This design was run with a modified .lib file in place of the original IHP SG13G2 PDK's. Gate delays, capacitances and power were changed (see the excerpt below), so these are not the results of the original IHP SG13G2. The PDK's .lef, .gds and wire RC files are unchanged.

`config.mk`:
```
export PLATFORM = ihp-sg13g2
export DESIGN_NAME = reset_sequencer
export DESIGN_NICKNAME = d
export VERILOG_FILES = /design/src/rtl/reset_seq_pkg.sv /design/src/rtl/reset_sync_chain.sv /design/src/rtl/reset_sequencer.sv
export SDC_FILE = /design/constraint.sdc
export NUM_CORES = 1
export LEC_CHECK = 0
export BUFFER_PORTS_ARGS = -buffer_cell sg13g2_buf_1
export CORE_AREA = 20 20 83 86
export CTS_BUF_LIST = sg13g2_buf_4 sg13g2_buf_8
export DETAILED_ROUTE_END_ITERATION = 8
export DIE_AREA = 0 0 103 106
export LIB_FILES = /design/modified/sg13g2_stdcell_typ_1p20V_25C.lib
export PLACE_DENSITY = 0.65
export SKIP_CTS_REPAIR_TIMING = 1
export SYNTH_ARGS = -nofsm -noshare
export SYNTH_HDL_FRONTEND = slang
export SYNTH_SLANG_ARGS = --single-unit
```
`constraint.sdc`:
```
create_clock -name i_clk -period 2.6 [get_ports i_clk]
set_input_delay 0.39 -clock i_clk [delete_from_list [all_inputs] [get_ports i_clk]]
set_output_delay 0.39 -clock i_clk [all_outputs]
set_load 0.01 [all_outputs]
```
`src/rtl/reset_seq_pkg.sv`:
```
// Shared types and elaboration-time helpers for the reset sequencer.
// Used by reset_sequencer and reset_sync_chain (RESET_SEQ_ACK_EN adds the ack handshake).
package reset_seq_pkg;

    typedef enum logic [1:0] {
        ST_SYNC    = 2'd0,
        ST_HOLD    = 2'd1,
        ST_RELEASE = 2'd2,
        ST_RUN     = 2'd3
    } state_t;

    // Lower bounds for legal parameter values.
    localparam int MIN_NUM_OUT     = 1;
    localparam int MIN_SYNC_STAGES = 2;
    localparam int MIN_HOLD_CYCLES = 1;
    localparam int MIN_GAP_CYCLES  = 1;

    // Width of a counter that must hold terminal values HOLD-1 and GAP-1.
    function automatic int cnt_width(input int hold, input int gap);
        int m;
        m = (hold > gap) ? hold : gap;
        return ($clog2(m) < 1) ? 1 : $clog2(m);
    endfunction

endpackage

```
`src/rtl/reset_sync_chain.sv`:
```
// Reset deassertion synchroniser: asynchronous set, shifts in 0, output is the last stage.
module reset_sync_chain
    import reset_seq_pkg::*;
#(
    parameter int STAGES = 2
) (
    input  logic i_clk,
    input  logic i_rst,
    output logic o_sync_rst
);

    logic [STAGES-1:0] r_chain;

    always_ff @(posedge i_clk or posedge i_rst) begin
        if (i_rst) begin
            r_chain <= '1;
        end else begin
            r_chain <= {r_chain[STAGES-2:0], 1'b0};
        end
    end

    assign o_sync_rst = r_chain[STAGES-1];

endmodule

```
`src/rtl/reset_sequencer.sv`:
```
// Multi-domain reset generator: synchronised release, hold, then ordered per-channel release.
// Optional macro RESET_SEQ_ACK_EN gates each release on the previous domain's ready ack.
module reset_sequencer
    import reset_seq_pkg::*;
#(
    parameter int NUM_OUT     = 4,
    parameter int SYNC_STAGES = 2,
    parameter int HOLD_CYCLES = 16,
    parameter int GAP_CYCLES  = 4
) (
    input  logic               i_clk,
    input  logic               i_in_rst,
    input  logic               i_sw_rst,
`ifdef RESET_SEQ_ACK_EN
    input  logic [NUM_OUT-1:0] i_rst_ack,
`endif
    output logic [NUM_OUT-1:0] o_out_rst,
    output logic               o_rst_done
);

    localparam int CNT_W = cnt_width(HOLD_CYCLES, GAP_CYCLES);
    localparam int IDX_W = $clog2(NUM_OUT + 1);
    localparam logic [CNT_W-1:0] HOLD_LAST = CNT_W'(HOLD_CYCLES - 1);
    localparam logic [CNT_W-1:0] GAP_LAST  = CNT_W'(GAP_CYCLES - 1);
    localparam logic [IDX_W-1:0] IDX_ONE   = IDX_W'(1);
    localparam logic [IDX_W-1:0] LAST_IDX  = IDX_W'(NUM_OUT - 1);

    if (NUM_OUT < MIN_NUM_OUT || SYNC_STAGES < MIN_SYNC_STAGES ||
        HOLD_CYCLES < MIN_HOLD_CYCLES || GAP_CYCLES < MIN_GAP_CYCLES) begin : g_bad_param
        $error("reset_sequencer: illegal parameter value");
    end

    state_t             r_state, w_state_nxt;
    logic [CNT_W-1:0]   r_cnt, w_cnt_nxt;
    logic [IDX_W-1:0]   r_idx, w_idx_nxt;
    logic [NUM_OUT-1:0] r_out_rst, w_out_nxt;
    logic               r_done, w_done_nxt;
    logic               w_sync_rst;
    logic               w_prev_ack;
    logic               w_last_ack;

    reset_sync_chain #(.STAGES(SYNC_STAGES)) u_sync (
        .i_clk      (i_clk),
        .i_rst      (i_in_rst),
        .o_sync_rst (w_sync_rst)
    );

`ifdef RESET_SEQ_ACK_EN
    localparam logic [IDX_W-1:0] IDX_END = IDX_W'(NUM_OUT);

    // Ack of the most recently released domain, i.e. channel r_idx-1.
    always_comb begin
        w_prev_ack = 1'b0;
        for (int i = 0; i < NUM_OUT; i++) begin
            if (r_idx == IDX_W'(i + 1)) w_prev_ack = i_rst_ack[i];
        end
    end
    assign w_last_ack = i_rst_ack[NUM_OUT-1];
`else
    assign w_prev_ack = 1'b1;
    assign w_last_ack = 1'b1;
`endif

    always_ff @(posedge i_clk or posedge i_in_rst) begin
        if (i_in_rst) begin
            r_state   <= ST_SYNC;
            r_cnt     <= '0;
            r_idx     <= '0;
            r_out_rst <= '1;
            r_done    <= 1'b0;
        end else begin
            r_state   <= w_state_nxt;
            r_cnt     <= w_cnt_nxt;
            r_idx     <= w_idx_nxt;
            r_out_rst <= w_out_nxt;
            r_done    <= w_done_nxt;
        end
    end

    // Channels release bottom-up, so clearing the next one is a left shift of the thermometer.
    always_comb begin
        w_state_nxt = r_state;
        w_cnt_nxt   = r_cnt;
        w_idx_nxt   = r_idx;
        w_out_nxt   = r_out_rst;
        w_done_nxt  = r_done;
        case (r_state)
            ST_SYNC: begin
                if (!w_sync_rst) begin
                    w_state_nxt = ST_HOLD;
                    w_cnt_nxt   = '0;
                end
            end
            ST_HOLD: begin
                if (r_cnt == HOLD_LAST) begin
                    w_out_nxt = r_out_rst << 1;
                    w_cnt_nxt = '0;
                    w_idx_nxt = IDX_ONE;
                    if (NUM_OUT == 1 && w_last_ack) begin
                        w_done_nxt  = 1'b1;
                        w_state_nxt = ST_RUN;
                    end else begin
                        w_state_nxt = ST_RELEASE;
                    end
                end else begin
                    w_cnt_nxt = r_cnt + CNT_W'(1);
                end
            end
            ST_RELEASE: begin
`ifdef RESET_SEQ_ACK_EN
                if (r_idx == IDX_END) begin
                    if (w_last_ack) begin
                        w_done_nxt  = 1'b1;
                        w_state_nxt = ST_RUN;
                    end
                end else
`endif
                if (r_cnt == GAP_LAST) begin
                    if (w_prev_ack) begin
                        w_out_nxt = r_out_rst << 1;
                        w_cnt_nxt = '0;
                        w_idx_nxt = r_idx + IDX_W'(1);
                        if (r_idx == LAST_IDX && w_last_ack) begin
                            w_done_nxt  = 1'b1;
                            w_state_nxt = ST_RUN;
                        end
                    end
                end else begin
                    w_cnt_nxt = r_cnt + CNT_W'(1);
                end
            end
            default: ;
        endcase
        // Software reset restarts the hold phase without re-running the synchroniser.
        if (i_sw_rst && r_state != ST_SYNC) begin
            w_state_nxt = ST_HOLD;
            w_cnt_nxt   = '0;
            w_idx_nxt   = '0;
            w_out_nxt   = '1;
            w_done_nxt  = 1'b0;
        end
    end

    assign o_out_rst  = r_out_rst;
    assign o_rst_done = r_done;

endmodule

```
`ihp-sg13g2_excerpts/config.mk`:
```
# Excerpt of ihp-sg13g2/config.mk
# A value set with ?= is a default, which the design's own settings replace.
export DONT_USE_CELLS += \
sg13g2_lgcp_1 \
sg13g2_sighold \
sg13g2_slgcp_1 \
sg13g2_dfrbp_2
export CORE_MARGIN ?= 17.5
export PLACE_DENSITY ?= 0.65
export MIN_ROUTING_LAYER    ?= Metal2
export MAX_ROUTING_LAYER    ?= Metal5
```
`ihp-sg13g2_excerpts/tech.lef`:
```
# Excerpt of ihp-sg13g2/lef/sg13g2_tech.lef
LAYER Metal2
  TYPE ROUTING ;
  DIRECTION VERTICAL ;
  PITCH 0.48 ;
  WIDTH 0.20 ;
END Metal2
LAYER Metal3
  TYPE ROUTING ;
  DIRECTION HORIZONTAL ;
  PITCH 0.42 ;
  WIDTH 0.20 ;
END Metal3
LAYER Metal4
  TYPE ROUTING ;
  DIRECTION VERTICAL ;
  PITCH 0.48 ;
  WIDTH 0.20 ;
END Metal4
LAYER Metal5
  TYPE ROUTING ;
  DIRECTION HORIZONTAL ;
  PITCH 0.42 ;
  WIDTH 0.20 ;
END Metal5
# Excerpt of ihp-sg13g2/lef/sg13g2_stdcell.lef
SITE CoreSite
  CLASS CORE ;
  SIZE 0.48 BY 3.78 ;
END CoreSite
```
`ihp-sg13g2_excerpts/setRC.tcl`:
```
# Excerpt of ihp-sg13g2/setRC.tcl
# kohm/um and pF/um, for estimates until the routed wires are extracted.
set_layer_rc -layer Metal2 -resistance 2.53519E-03 -capacitance 1.69121E-04
set_layer_rc -layer Metal3 -resistance 1.54329E-03 -capacitance 1.82832E-04
set_layer_rc -layer Metal4 -resistance 6.31424E-04 -capacitance 1.66454E-04
set_layer_rc -layer Metal5 -resistance 6.84051E-04 -capacitance 8.57431E-05
set_wire_rc -signal -resistance 2.07259E-03 -capacitance 1.73072E-04
set_wire_rc -clock -resistance 2.48603E-03 -capacitance 1.44812E-04
```
`ihp-sg13g2_excerpts/modified/cells.lib`:
```
/* modified .lib (not the original values) */
/* Excerpt of the modified library that the flow read. It holds, for a selection of cell families,
   the type with the most instances after synthesis of the first run. Some cells of the worst setup
   path after layout of the first run are included. Some of that path's arcs have their delay table,
   with only the index points near the path's slews and loads. Where several tables fit an arc's
   edges, the slowest sets its delay; tables that set no delay on this path are left out. The other
   tables are samples, cut to their first index points. Other cells, attributes and tables are
   omitted. */
/* /design/modified/sg13g2_stdcell_typ_1p20V_25C.lib (modified) */
library (sg13g2_stdcell_typ_1p20V_25C) {
  delay_model : table_lookup;
  capacitive_load_unit (1,pf);
  leakage_power_unit : "1pW";
  time_unit : "1ns";
  voltage_unit : "1V";
  nom_voltage : 1.2;
  power_lut_template (POWER_7x7ds1) {
    variable_1 : input_transition_time;
    variable_2 : total_output_net_capacitance;
  }
  lu_table_template (TIMING_DELAY_7x7ds1) {
    variable_1 : input_net_transition;
    variable_2 : total_output_net_capacitance;
  }
  power_lut_template (passive_POWER_7x1ds1) {
    variable_1 : input_transition_time;
  }
  cell (sg13g2_a21oi_1) {
    area : 9.072;
    cell_leakage_power : 157.978;
    pin (Y) {
      direction : "output";
      function : "!((A1*A2)+B1)";
      timing () {
        related_pin : "A1";
        timing_sense : negative_unate;
        timing_type : combinational;
        cell_rise (TIMING_DELAY_7x7ds1) {
          index_1 ("0.0186, 0.0966");
          index_2 ("0.001, 0.0234, 0.039");
          values ( \
            "0.0440956, 0.167981, 0.252612", \
            "0.0682889, 0.198492, 0.283522" \
          );
        }
      }
      internal_power () {
        related_pin : "B1";
        rise_power (POWER_7x7ds1) {
          index_1 ("0.0186, 0.0966");
          index_2 ("0.001, 0.0234");
          values ( \
            "0.00255754, 0.00306783", \
            "0.00248975, 0.00278401" \
          );
        }
      }
    }
    pin (A1) {
      direction : "input";
      capacitance : 0.00427977;
    }
    pin (A2) {
      direction : "input";
      capacitance : 0.00433028;
    }
    pin (B1) {
      direction : "input";
      capacitance : 0.00408717;
    }
  }
  cell (sg13g2_and4_1) {
    area : 14.5152;
    cell_leakage_power : 179.253;
    pin (X) {
      direction : "output";
      function : "(A*B*C*D)";
      timing () {
        related_pin : "A";
        timing_sense : positive_unate;
        timing_type : combinational;
        cell_rise (TIMING_DELAY_7x7ds1) {
          index_1 ("0.0186, 0.0966");
          index_2 ("0.001, 0.0234, 0.039");
          values ( \
            "0.100129, 0.173052, 0.213152", \
            "0.126597, 0.200123, 0.240152" \
          );
        }
      }
    }
    pin (A) {
      direction : "input";
      capacitance : 0.00338877;
    }
    pin (B) {
      direction : "input";
      capacitance : 0.00356898;
    }
    pin (C) {
      direction : "input";
      capacitance : 0.0035624;
    }
    pin (D) {
      direction : "input";
      capacitance : 0.00357378;
    }
  }
  cell (sg13g2_buf_1) {
    area : 7.2576;
    pin (X) {
      direction : "output";
      function : "A";
      timing () {
        related_pin : "A";
        timing_sense : positive_unate;
        timing_type : combinational;
        cell_fall (TIMING_DELAY_7x7ds1) {
          index_1 ("0.0186, 0.0966");
          index_2 ("0.001, 0.0234, 0.039");
          values ( \
            "0.0500634, 0.102496, 0.135635", \
            "0.0812072, 0.135029, 0.168231" \
          );
        }
      }
    }
    pin (A) {
      direction : "input";
      capacitance : 0.00305558;
    }
  }
  cell (sg13g2_buf_2) {
    area : 9.072;
    cell_leakage_power : 314.073;
    pin (X) {
      direction : "output";
      function : "A";
    }
    pin (A) {
      direction : "input";
      capacitance : 0.003536;
    }
  }
  cell (sg13g2_dfrbpq_1) {
    area : 48.9888;
    cell_leakage_power : 408.413;
    pin (Q) {
      direction : "output";
      function : "IQ";
      timing () {
        related_pin : "CLK";
        timing_sense : non_unate;
        timing_type : rising_edge;
        cell_rise (TIMING_DELAY_7x7ds1) {
          index_1 ("0.0186, 0.0966");
          index_2 ("0.001, 0.0234");
          values ( \
            "0.139118, 0.197185", \
            "0.172556, 0.231135" \
          );
        }
      }
    }
    pin (CLK) {
      direction : "input";
      capacitance : 0.00365598;
      internal_power () {
        rise_power (passive_POWER_7x1ds1) {
          index_1 ("0.0186, 0.0966");
          values ( \
            "0.00894791, 0.00863501" \
          );
        }
      }
    }
    pin (D) {
      direction : "input";
      capacitance : 0.0018739;
    }
    pin (RESET_B) {
      direction : "input";
      capacitance : 0.00671439;
    }
    ff (IQ,IQN) {
      clear : "RESET_B'";
      clocked_on : "CLK";
      next_state : "D";
    }
  }
  cell (sg13g2_inv_1) {
    area : 5.4432;
    cell_leakage_power : 88.2045;
    pin (Y) {
      direction : "output";
      function : "!(A)";
      timing () {
        related_pin : "A";
        timing_sense : negative_unate;
        timing_type : combinational;
        cell_rise (TIMING_DELAY_7x7ds1) {
          index_1 ("0.0186, 0.0966");
          index_2 ("0.001, 0.0234, 0.039");
          values ( \
            "0.0152179, 0.0628237, 0.0948214", \
            "0.0294767, 0.0942605, 0.127533" \
          );
        }
      }
    }
    pin (A) {
      direction : "input";
      capacitance : 0.00352696;
    }
  }
  cell (sg13g2_mux2_1) {
    area : 18.144;
    cell_leakage_power : 194.608;
    pin (X) {
      direction : "output";
      function : "(!S*A0)+(S*A1)";
      timing () {
        related_pin : "S";
        timing_sense : negative_unate;
        timing_type : combinational;
        when : "(A0 * !A1)";
        cell_fall (TIMING_DELAY_7x7ds1) {
          index_1 ("0.3294, 0.6408, 1.263");
          index_2 ("0.001, 0.0234, 0.039");
          values ( \
            "0.24616, 0.318739, 0.358667", \
            "0.295259, 0.367864, 0.407897", \
            "0.363262, 0.436657, 0.476647" \
          );
        }
      }
    }
    pin (A0) {
      direction : "input";
      capacitance : 0.00319763;
    }
    pin (A1) {
      direction : "input";
      capacitance : 0.0033173;
    }
    pin (S) {
      direction : "input";
      capacitance : 0.00580786;
    }
  }
  cell (sg13g2_nand2_1) {
    area : 7.2576;
    cell_leakage_power : 95.0574;
    pin (Y) {
      direction : "output";
      function : "!(A*B)";
    }
    pin (A) {
      direction : "input";
      capacitance : 0.00328996;
    }
    pin (B) {
      direction : "input";
      capacitance : 0.00339506;
    }
  }
  cell (sg13g2_nand2b_2) {
    area : 14.5152;
    pin (Y) {
      direction : "output";
      function : "!(!A_N*B)";
      timing () {
        related_pin : "A_N";
        timing_sense : positive_unate;
        timing_type : combinational;
        cell_fall (TIMING_DELAY_7x7ds1) {
          index_1 ("0.0186, 0.0966");
          index_2 ("0.001, 0.0468");
          values ( \
            "0.0715816, 0.159998", \
            "0.104029, 0.192636" \
          );
        }
      }
    }
    pin (A_N) {
      direction : "input";
      capacitance : 0.00250764;
    }
    pin (B) {
      direction : "input";
      capacitance : 0.00640185;
    }
  }
  cell (sg13g2_nor2_1) {
    area : 7.2576;
    cell_leakage_power : 70.485;
    pin (Y) {
      direction : "output";
      function : "!(A+B)";
      timing () {
        related_pin : "A";
        timing_sense : negative_unate;
        timing_type : combinational;
        cell_rise (TIMING_DELAY_7x7ds1) {
          index_1 ("0.0186, 0.0966");
          index_2 ("0.001, 0.0234, 0.039");
          values ( \
            "0.0515959, 0.212688, 0.323116", \
            "0.080701, 0.250969, 0.361769" \
          );
        }
      }
      internal_power () {
        related_pin : "B";
        rise_power (POWER_7x7ds1) {
          index_1 ("0.0186, 0.0966, 0.174");
          index_2 ("0.001, 0.0234, 0.039");
          values ( \
            "0.00223291, 0.00265055, 0.00265306", \
            "0.00214952, 0.00239736, 0.00243286", \
            "0.00230356, 0.00237525, 0.00239428" \
          );
        }
      }
    }
    pin (A) {
      direction : "input";
      capacitance : 0.00389207;
    }
    pin (B) {
      direction : "input";
      capacitance : 0.0037364;
    }
  }
  cell (sg13g2_o21ai_1) {
    area : 9.072;
    cell_leakage_power : 145.636;
    pin (Y) {
      direction : "output";
      function : "!((A1+A2)*B1)";
      timing () {
        related_pin : "A1";
        timing_sense : negative_unate;
        timing_type : combinational;
        cell_rise (TIMING_DELAY_7x7ds1) {
          index_1 ("0.0186, 0.0966, 0.174");
          index_2 ("0.039, 0.0648, 0.108");
          values ( \
            "0.340914, 0.523259, 0.828908", \
            "0.374582, 0.557185, 0.862601", \
            "0.403553, 0.586372, 0.891784" \
          );
        }
      }
    }
    pin (A1) {
      direction : "input";
      capacitance : 0.00370871;
    }
    pin (A2) {
      direction : "input";
      capacitance : 0.00367466;
    }
    pin (B1) {
      direction : "input";
      capacitance : 0.00353059;
    }
  }
  cell (sg13g2_or2_1) {
    area : 9.072;
    cell_leakage_power : 165.449;
    pin (X) {
      direction : "output";
      function : "(A+B)";
      timing () {
        related_pin : "A";
        timing_sense : positive_unate;
        timing_type : combinational;
        cell_rise (TIMING_DELAY_7x7ds1) {
          index_1 ("0.0186, 0.0966, 0.174");
          index_2 ("0.001, 0.0234, 0.039");
          values ( \
            "0.040584, 0.0880855, 0.119357", \
            "0.0673419, 0.11522, 0.14653", \
            "0.0845978, 0.133102, 0.164382" \
          );
        }
      }
    }
    pin (A) {
      direction : "input";
      capacitance : 0.00343156;
    }
    pin (B) {
      direction : "input";
      capacitance : 0.003193;
    }
  }
  cell (sg13g2_tiehi) {
    area : 7.2576;
    cell_leakage_power : 92.3251;
    pin (L_HI) {
      direction : "output";
      function : "1";
    }
  }
  cell (sg13g2_xnor2_1) {
    area : 14.5152;
    cell_leakage_power : 198.662;
    pin (Y) {
      direction : "output";
      function : "!(A^B)";
      timing () {
        related_pin : "A";
        timing_sense : non_unate;
        timing_type : combinational;
        cell_rise (TIMING_DELAY_7x7ds1) {
          index_1 ("0.0186, 0.0966, 0.174");
          index_2 ("0.001, 0.0234");
          values ( \
            "0.0462367, 0.158453", \
            "0.0696471, 0.185796", \
            "0.0841901, 0.209412" \
          );
        }
      }
    }
    pin (A) {
      direction : "input";
      capacitance : 0.00584666;
    }
    pin (B) {
      direction : "input";
      capacitance : 0.00529184;
    }
  }
}
```
Results with the modified .lib:
* Yosys cells after proc, flatten, opt, wreduce, memory -nomap -nowiden
Cells that the tools add are included.
Storage, ports and cells: bits in registers 16, output and inout port bits 5, word-level logic and storage cells 52
Cells by class: add/sub/neg operators 2, equal/unequal tests 9, multiplexer cells 23, reductions and logical operators 12
Operators with widths (count):
- 4-bit two-way mux | 7
- 3-bit != test, second input constant | 4
- 4-bit case mux with 3 select lines | 1
- 2-bit two-way mux | 5
- 3-bit two-way mux | 3
- 4-bit case mux with 2 select lines | 1
- 2-bit nonzero test | 4
- 2-bit case mux with 3 select lines | 1
- 3-bit case mux with 2 select lines | 1
- 3-bit AND reduction | 2
- 5-bit AND reduction | 1
- 4-bit by 1-bit adder with 4-bit output, second input constant | 1
- 4-bit by 2-bit == test with 1-bit output, second input constant | 1
- 4-bit == test, second input constant | 1
- 1-bit two-way mux | 4
- 4-bit nonzero test | 1
- 3-bit by 1-bit adder with 3-bit output, second input constant | 1
- 3-bit by 2-bit == test with 1-bit output, second input constant | 1
- 3-bit nonzero test | 1
- 2-bit by 1-bit == test with 1-bit output, second input constant | 1
- 2-bit == test, second input constant | 1
- 2-bit zero test | 1
- 2-bit AND reduction | 1
- 1-bit logical AND | 1

* Longest topological paths before layout
Gate-level depths: netlist of the first run.
word-level depth 5, depth in mapped cells 5, mapped depth without buffers 4

* By module
From an unflattened synthesis of the first run, not the netlist that was laid out.
Unflattened totals: cells, all modules 102, area total of the unflattened synthesis 1587.5 µm²
By module, submodules not included:
- reset_sequencer | instances 1, cells each 97, area an instance 1467.8 µm²
- reset_sync_chain | instances 1, cells each 5, area an instance 119.8 µm²

* Least setup slack after synthesis of the first run
No wires, ideal clock.
path type input -> register, start point in i_sw_rst, end point reg r_out_rst[1], in the netlist o_out_rst[1], library setup time 0.110 ns, data arrival time 0.897 ns, data required time 2.490 ns, slack 1.593 ns, cell stages on the path 4, path buffers 1, path through nand2b_2 > o21ai_1 > buf_4 > mux2_1
Between the ends: longest elaborated chain between the ends 3
Ends and longest elaborated chain:
- start: declaration | line reset_sequencer.sv:13 | input logic i_sw_rst,
- 1-bit logical AND (*) | line reset_sequencer.sv:135 | if (i_sw_rst && r_state != ST_SYNC) begin
- 3-bit != test (no source line) or 3-bit nonzero test (tied branches)
- 3-bit AND reduction (no source line)
- end signal: assignment | line reset_sequencer.sv:75 | r_out_rst <= w_out_nxt;
- end: declaration | line reset_sequencer.sv:36 | logic [NUM_OUT-1:0] r_out_rst, w_out_nxt;
Mark *: on every way between the ends. The rest lies on a longest branch, timed or not. A chain may end at the register's enable or synchronous reset.

* Worst setup path in the final report of the first run
Ends and elaborated chain as after synthesis.

* The excerpt's cells in the synthesized netlist of the first run
Cells by type:
- dfrbpq_1 | count 16, area 783.8 µm²
- nor2_1 | count 12, area 87.1 µm²
- inv_1 | count 12, area 65.3 µm²
- a21oi_1 | count 9, area 81.6 µm²
- o21ai_1 | count 9, area 81.6 µm²
- nand2_1 | count 5, area 36.3 µm²
- mux2_1 | count 4, area 72.6 µm²
- or2_1 | count 3, area 27.2 µm²
- buf_2 | count 2, area 18.1 µm²
- and4_1 | count 1, area 14.5 µm²
- nand2b_2 | count 1, area 14.5 µm²
- xnor2_1 | count 1, area 14.5 µm²
- tiehi | count 1, area 7.3 µm²
- other types (16) | count 31, area 357.3 µm²
- total | count 107, area 1661.9 µm²

* Slew, load and delay along the final worst setup path of the first run
Extracted parasitics: loads include the wires, and delays are computed at the effective capacitance, not at the whole load.
Start of the path: path type input -> register, input arrival 0.3900 ns
Arcs:
- buf_1 | timing arc A->X, transitions fall->fall, input wire delay 0.0000 ns, input slew 0.0001 ns, output load 0.0201 pF, cell delay 0.0869 ns
- nand2b_2 | timing arc A_N->Y, transitions fall->fall, input wire delay 0.0002 ns, input slew 0.0663 ns, output load 0.0198 pF, cell delay 0.1277 ns
- o21ai_1 | timing arc A1->Y, transitions fall->rise, input wire delay 0.0003 ns, input slew 0.0682 ns, output load 0.0441 pF, cell delay 0.3979 ns
- mux2_1 | timing arc S->X, transitions rise->fall, input wire delay 0.0006 ns, input slew 0.4656 ns, output load 0.0054 pF, cell delay 0.2817 ns
At the end point: data arrival time 1.2853 ns, data required time 2.6717 ns, slack 1.3864 ns

Results with the modified .lib:
==> flow_metrics.env, run 1 <==
export IMPL_status="complete, no violations"
export IMPL_synth_top_area_cell="dfrbpq_1"
export IMPL_drcViolationCount=0
export IMPL_antennaDiodeCount=0
export IMPL_slowest_stage="o21ai_1"
export IMPL_cts_buffers=5
export IMPL_crit_chain="buf_1, nand2b_2, o21ai_1, mux2_1"
export IMPL_ys_types=29
export IMPL_utilization=0.472
export IMPL_p_total_uw=489
export IMPL_nNetsFinal=127
export IMPL_cts_tree="built"
export IMPL_top_level_ports=8
export IMPL_syn_area_per_cell_um2=15.5
export IMPL_min_period_ps=1210
export IMPL_worstHoldPathType="reg -> reg"
export IMPL_rsz0062_at_grt="false"
export IMPL_areaGrowthSynthToFinish_pct=7.10
export IMPL_drv_fanout=0
export IMPL_p_per_area_nw_per_um2=275
export IMPL_drt_iter0_markers=43
export IMPL_die_w_um=103
export IMPL_layout_common_cells="dfrbpq_1, buf_1, inv_1, nor2_1"
export IMPL_gr_usage_all_layers=0.0375
export IMPL_critPathLaunchType="input port"
export IMPL_clock_skew_ps=4.35
export IMPL_setup_viol=0
export IMPL_grt_pass1_vias=775
export IMPL_grt_pass1_wl_mm=4.37
export IMPL_final_common_cell="dfrbpq_1"
export IMPL_dieArea_um2=10900
export IMPL_ir_drop_mv=2.42
export IMPL_ys_seq_area_frac=0.472
export IMPL_n_tap_cell=0
export IMPL_portBuffers=7
export IMPL_num_vias=753
export IMPL_synthCells=107
export IMPL_clk_latency_ps=180
export IMPL_synth_nets=110
export IMPL_routed_via_density=6.17
export IMPL_cp_required_ps=2670
export IMPL_overflow=0
export IMPL_yosysTopAreaCellShare=0.472
export IMPL_final_antenna_net_count=0
export IMPL_ys_seq_elements=16
export IMPL_first_pass_iters=5
export IMPL_htree_levels=2
export IMPL_cpPeakStageDelay_ps=400
export IMPL_synth_area_top_cells="dfrbpq_1, nor2_1, a21oi_1, o21ai_1, mux2_1"
export IMPL_final_hold_violation_count=0
export IMPL_avgRoutedWirePerCell_um=21.0
export IMPL_crit_fanout=7
export IMPL_grt_max_degree=9
export IMPL_cp_arrival_ps=1290
export IMPL_num_rows=16
export IMPL_clockRootBuffer="buf_4"
export IMPL_cp_end_kind="flop"
export IMPL_fp_coreArea_um2=3770
export IMPL_cts_sinks=16
export IMPL_setup_tns_ps=0
export IMPL_syn_area_um2=1660
export IMPL_tightest_slew_ps=466
export IMPL_maxSlewHeadroom=0.814
export IMPL_die_h_um=106
export IMPL_critPathKind="in -> reg"
export IMPL_routed_wl_mm=2.56
export IMPL_drv_cap=0
export IMPL_ctsLongestPathBuffers=2
export IMPL_grt_antenna_before_repair=0
export IMPL_place_gp_congestion=0.473
export IMPL_report_final_slew_viol_count=0
export IMPL_fmax_mhz=824
export IMPL_start_util=0.440
export IMPL_leakagePower_uw=0.202
export IMPL_period_share=0.467
export IMPL_final_layout_size_suffix_gt1_frac=0.0656
export IMPL_yosys_warnings=1
export IMPL_dp_hpwl_mm=1.97
export IMPL_clk_pin_slew_worst_paths_ps=40
[registers in the layout, summed over array words and instances, names as in the netlist]
signal / cells
r_state: 2
o_rst_done: 1
r_cnt: 4
o_out_rst: 4
r_idx: 3
u_sync.r_chain: 2
[per-layer routing]
metal	up-vias	GRT usage	wire length, um
Metal5	-	0	0
Metal4	0	0	39
Metal3	8	0.0612	1190
Metal2	340	0.0933	1330
Metal1	405	-	-
[worst max-delay path, delay by kind of cell]
| family | cells | cell delay (ps) |
|---|---|---|
| AO/OA/AOI/OAI | 1 | 400 |
| buffers and inverters | 1 | 90 |
| multiplexers | 1 | 280 |
| AND/OR/NAND/NOR | 1 | 130 |
[logic make-up after synthesis]
| group | count (synthesis) | share of synthesized area |
|---|---|---|
| buffers and inverters | 16 | 0.0731 |
| multiplexers | 4 | 0.0437 |
| other | 1 | 0.00437 |
| XOR/XNOR | 1 | 0.00873 |
| AO/OA/AOI/OAI | 25 | 0.148 |
| flip-flops | 16 | 0.472 |
| AND/OR/NAND/NOR | 44 | 0.250 |
[stage by stage]
stage / worst slack (ps) / cell area, um2 / hold WS, ps / instances
floorplan: 1590 / 1660 / 164 / 107
global placement: 1200 / 1710 / 165 / 117
detailed placement: 1190 / 1710 / 169 / 117
CTS: 1380 / 1780 / 178 / 122
global route: 1320 / 1780 / 179 / 122
finish: 1390 / 1780 / 176 / 122
[worst paths after layout]
kind | start | to | slack (ps) | cells after the start
setup reg to reg | r_cnt[3] | o_out_rst[1] | 1410 | 4
min in group asynchronous | i_in_rst | r_cnt[2] | 470 | 2
setup / recovery | i_sw_rst | o_out_rst[1] | 1390 | 4
hold / removal | u_sync.r_chain[0] | u_sync.r_chain[1] | 180 | 0
max in group asynchronous | i_in_rst | o_out_rst[1] | 1630 | 4
hold reg to reg | u_sync.r_chain[0] | u_sync.r_chain[1] | 180 | 0
[cell type report]
cell class	count	area, um2
multi-input cells	74	749
fillers	213	1990
inverters	12	65.3
clock buffers	5	72.6
repair buffers	14	102
tie cells	1	7.26
flip-flops and latches	16	784
[cell usage after synthesis]
cell type	count
nand2_1	5
and2_1	1
and4_1	1
tiehi	1
buf_2	2
nor3_2	1
buf_4	1
xnor2_1	1
nand3_1	1
a22oi_1	3
or4_1	1
a21o_1	4
o21ai_1	9
or3_1	2
or2_1	3
inv_1	12
nand2_2	1
nand4_1	1
nand2b_1	1
nor2_1	12
mux2_1	4
dfrbpq_1	16
nand3b_1	2
a21oi_1	9
buf_8	1
nor4_1	3
nand2b_2	1
nor3_1	3
nor2b_1	5
[power by group]
group | switching, uW | internal, uW | total, uW
sequential | 11.3 | 284 | 295
clock | 64.0 | 82.6 | 147
combinational | 29.9 | 16.9 | 46.7
(Power assumes the default switching activity.)
==> inputs of run 2 (changes only) <==
==> constraint.sdc (replaced) <==
create_clock -name i_clk -period 1.24 [get_ports i_clk]
set_input_delay 0.186 -clock i_clk [delete_from_list [all_inputs] [get_ports i_clk]]
set_output_delay 0.186 -clock i_clk [all_outputs]
set_load 0.01 [all_outputs]
Results with the modified .lib:
==> flow_metrics.env, run 2 (synthesis results as in run 1) <==
export IMPL_grt_pass1_vias=758
export IMPL_seq_area_um2=784
export IMPL_leakagePower_uw=0.197
export IMPL_rsz0062_at_grt="false"
export IMPL_period_share=0.856
export IMPL_layout_common_cells="dfrbpq_1, buf_1, inv_1, nor2_1"
export IMPL_routed_via_density=6.27
export IMPL_clk_pin_slew_worst_paths_ps=40
export IMPL_htree_levels=2
export IMPL_cts_buffers=5
export IMPL_place_gp_congestion=0.474
export IMPL_num_rows=16
export IMPL_grt_max_degree=9
export IMPL_pre_cts_slack_ps=31.0
export IMPL_clockRootBuffer="buf_4"
export IMPL_fp_coreArea_um2=3770
export IMPL_n_tap_cell=0
export IMPL_antennaDiodeCount=0
export IMPL_fmax_mhz=943
export IMPL_drt_iter0_markers=59
export IMPL_avgRoutedWirePerCell_um=21.1
export IMPL_first_pass_iters=4
export IMPL_final_hold_violation_count=0
export IMPL_setup_viol=0
export IMPL_nFillCells=225
export IMPL_p_per_area_nw_per_um2=575
export IMPL_critPathLaunchType="flop"
export IMPL_die_w_um=103
export IMPL_nNetsFinal=129
export IMPL_ctsLongestPathBuffers=2
export IMPL_drv_cap=0
export IMPL_areaGrowthSynthToFinish_pct=8.41
export IMPL_whs_ps=173
export IMPL_num_vias=778
export IMPL_cp_required_ps=1330
export IMPL_drv_fanout=0
export IMPL_status="complete, no violations"
export IMPL_top_level_ports=8
export IMPL_tightest_slew_ps=317
export IMPL_maxSlewHeadroom=0.873
export IMPL_gr_usage_all_layers=0.0374
export IMPL_ir_drop_mv=4.85
export IMPL_dp_hpwl_mm=1.92
export IMPL_cp_end_kind="flop"
export IMPL_clk_latency_ps=180
export IMPL_min_period_ps=1060
export IMPL_portBuffers=7
export IMPL_worstHoldPathType="reg -> reg"
export IMPL_dieArea_um2=10900
export IMPL_final_common_cell="dfrbpq_1"
export IMPL_cts_tree="built"
export IMPL_report_final_slew_viol_count=0
export IMPL_die_h_um=106
export IMPL_drcViolationCount=0
export IMPL_cp_arrival_ps=1150
export IMPL_multi_input_area_um2=749
export IMPL_cts_sinks=16
export IMPL_crit_fanout=8
export IMPL_final_antenna_net_count=0
export IMPL_clock_skew_ps=2.70
export IMPL_critPathKind="reg -> reg"
export IMPL_worst_slack_ps=179
export IMPL_grt_pass1_wl_mm=4.28
export IMPL_setup_tns_ps=0
export IMPL_overflow=0
export IMPL_start_util=0.440
export IMPL_final_layout_size_suffix_gt1_frac=0.0726
export IMPL_grt_antenna_before_repair=0
export IMPL_routed_wl_mm=2.62
==> run 2: cell types whose count changed in the layout (fill, tap and decap cells not counted), sizes merged <==
cell	previous run	this run
buf	19	21
==> run 2: layer usage <==
metal,up-vias,track usage,routed length (um)
Metal3,25,0.0639,1190
Metal4,0,0,116
Metal1,412,-,-
Metal5,-,0,0
Metal2,341,0.0892,1310
==> run 2: stage by stage <==
stage / total power (uW) / instances / util / instance area, um2
global route: 1080 / 124 / 0.477 / 1800
floorplan: 700 / 107 / - / 1660
CTS: 1050 / 122 / 0.472 / 1780
detailed placement: 723 / 117 / 0.452 / 1710
global placement: 719 / 117 / 0.452 / 1710
finish: 1040 / 124 / 0.477 / 1800
==> run 2: path summary, 6_finish.rpt <==
check                             startpoint           endpoint  slack [ps]  depth (start not counted)
setup / recovery                  r_state[1]           r_cnt[3]         180                          5
max in group asynchronous           i_in_rst  u_sync.r_chain[0]         750                          3
setup reg to reg                  r_state[1]           r_cnt[3]         180                          5
hold / removal             u_sync.r_chain[0]  u_sync.r_chain[1]         170                          0
hold reg to reg            u_sync.r_chain[0]  u_sync.r_chain[1]         170                          0
min in group asynchronous           i_in_rst       o_out_rst[3]         440                          3
==> run 2: power by group <==
part / total, uW / switching [uW] / internal, uW
clock network: 317 / 143 / 173
registers: 619 / 24.3 / 595
logic: 101 / 63.0 / 37.6
==> run 2: critical path, cell delays in order, from the launching register on <==
cell and delay [ps]:
dfrbpq_1 220, buf_1 180, nor2b_1 270, nand3b_1 110, a21oi_1 100, or4_1 80
==> run 2: final cells by class <==
type	instances	share of cell area
repair buffers	16	0.0685
multi-input cells	74	0.416
flip-flops and latches	16	0.435
tie cells	1	0.00403
clock buffers	5	0.0403
inverters	12	0.0363
==> inputs of run 3 (changes only) <==
--- a/config.mk
+++ b/config.mk
@@ -6,13 +6,15 @@
 export NUM_CORES = 1
 export LEC_CHECK = 0
 export BUFFER_PORTS_ARGS = -buffer_cell sg13g2_buf_1
-export CORE_AREA = 20 20 83 86
+export CORE_MARGIN = 20
+export CORE_UTILIZATION = 30
 export CTS_BUF_LIST = sg13g2_buf_4 sg13g2_buf_8
 export DETAILED_ROUTE_END_ITERATION = 8
-export DIE_AREA = 0 0 103 106
 export LIB_FILES = /design/modified/sg13g2_stdcell_typ_1p20V_25C.lib
-export PLACE_DENSITY = 0.65
+export PLACE_DENSITY = 0.5
+export RECOVER_POWER = 100
 export SKIP_CTS_REPAIR_TIMING = 1
 export SYNTH_ARGS = -nofsm -noshare
 export SYNTH_HDL_FRONTEND = slang
 export SYNTH_SLANG_ARGS = --single-unit
+export TNS_END_PERCENT = 20
Results with the modified .lib:
==> flow_metrics.env, run 3 (synthesis results as in run 1) <==
export IMPL_status="complete, no violations"
export IMPL_final_area_um2=1790
export IMPL_final_hold_violation_count=0
export IMPL_ir_drop_mv=4.33
export IMPL_top_level_ports=8
export IMPL_crit_fanout=8
export IMPL_gr_usage_all_layers=0.0339
export IMPL_seq_area_um2=784
export IMPL_setup_tns_ps=0
export IMPL_report_final_slew_viol_count=0
export IMPL_period_share=0.864
export IMPL_maxSlewHeadroom=0.873
export IMPL_placed_area_um2=1710
export IMPL_fmax_mhz=933
export IMPL_first_pass_iters=4
export IMPL_nNetsFinal=128
export IMPL_critPathKind="reg -> reg"
export IMPL_start_util=0.330
export IMPL_areaGrowthSynthToFinish_pct=7.53
export IMPL_num_rows=18
export IMPL_antennaDiodeCount=0
export IMPL_routed_via_density=6.18
export IMPL_dieArea_um2=13100
export IMPL_num_vias=760
export IMPL_cp_required_ps=1320
export IMPL_clock_skew_ps=4.53
export IMPL_layout_common_cells="dfrbpq_1, buf_1, inv_1, nor2_1"
export IMPL_die_h_um=114
export IMPL_rsz0062_at_grt="false"
export IMPL_cts_tree="built"
export IMPL_multi_input_area_um2=749
export IMPL_cts_sinks=16
export IMPL_n_tap_cell=0
export IMPL_dp_hpwl_mm=2.16
export IMPL_clockRootBuffer="buf_4"
export IMPL_utilization=0.355
export IMPL_cp_end_kind="flop"
export IMPL_htree_levels=2
export IMPL_worstHoldPathType="reg -> reg"
export IMPL_portBuffers=7
export IMPL_die_w_um=114
export IMPL_routed_wl_mm=2.80
export IMPL_grt_antenna_before_repair=0
export IMPL_grt_max_degree=9
export IMPL_clk_pin_slew_worst_paths_ps=40
export IMPL_ctsLongestPathBuffers=2
export IMPL_place_gp_congestion=0.471
export IMPL_setup_viol=0
export IMPL_grt_pass1_wl_mm=4.64
export IMPL_drt_iter0_markers=37
export IMPL_drv_fanout=0
export IMPL_grt_pass1_vias=774
export IMPL_cp_arrival_ps=1150
export IMPL_leakagePower_uw=0.320
export IMPL_r2r_slack_ps=170
export IMPL_critPathLaunchType="flop"
export IMPL_final_common_cell="dfrbpq_1"
export IMPL_placed_cells=118
export IMPL_nFillCells=334
export IMPL_avgRoutedWirePerCell_um=22.8
export IMPL_overflow=0
export IMPL_fp_coreArea_um2=5030
export IMPL_min_period_ps=1070
export IMPL_cts_buffers=5
export IMPL_drcViolationCount=0
export IMPL_clk_latency_ps=180
export IMPL_final_layout_size_suffix_gt1_frac=0.0650
export IMPL_final_cells=123
export IMPL_tightest_slew_ps=319
export IMPL_p_per_area_nw_per_um2=579
export IMPL_final_antenna_net_count=0
export IMPL_drv_cap=0
run 3: worst paths after layout:
kind / depth (start not counted) / startpoint / to
max in group asynchronous: 3 / i_in_rst / r_state[1]
worst max-delay path: 5 / r_state[1] / r_cnt[3]
worst max register to register: 5 / r_state[1] / r_cnt[3]
worst min register to register: 0 / u_sync.r_chain[0] / u_sync.r_chain[1]
min in group asynchronous: 3 / i_in_rst / o_rst_done
worst min-delay path: 0 / u_sync.r_chain[0] / u_sync.r_chain[1]
run 3: where the power goes:
part | internal, uW | switching, uW
registers | 595 | 26.0
logic | 35.7 | 62.1
clock network | 173 | 142
total | 804 | 230
run 3: routing by layer:
metal	GRT usage	up-vias	routed length [um]
Metal3	0.0594	17	1350
Metal5	0	-	0
Metal2	0.0784	334	1380
Metal4	0	0	68
Metal1	-	409	-
run 3: metrics by stage:
stage / hold WS (ps) / setup WS (ps) / power [uW]
floorplan: 164 / 375 / 700
global placement: 165 / 201 / 724
detailed placement: 166 / 177 / 726
CTS: 176 / 175 / 1050
global route: 181 / 109 / 1090
finish: 174 / 169 / 1030
run 3: worst max-delay path, cell delays in order (launching register included):
cell and delay (ps):
dfrbpq_1 220, buf_1 200, nor2b_1 270, nand3b_1 120
a21oi_1 90, or4_1 80
run 3: layout make-up:
class,instances,area share
clock buffer,5,0.0406
inverter,12,0.0365
tie,1,0.00406
multi-input combinational,74,0.419
timing repair buffer,15,0.0609
sequential,16,0.439
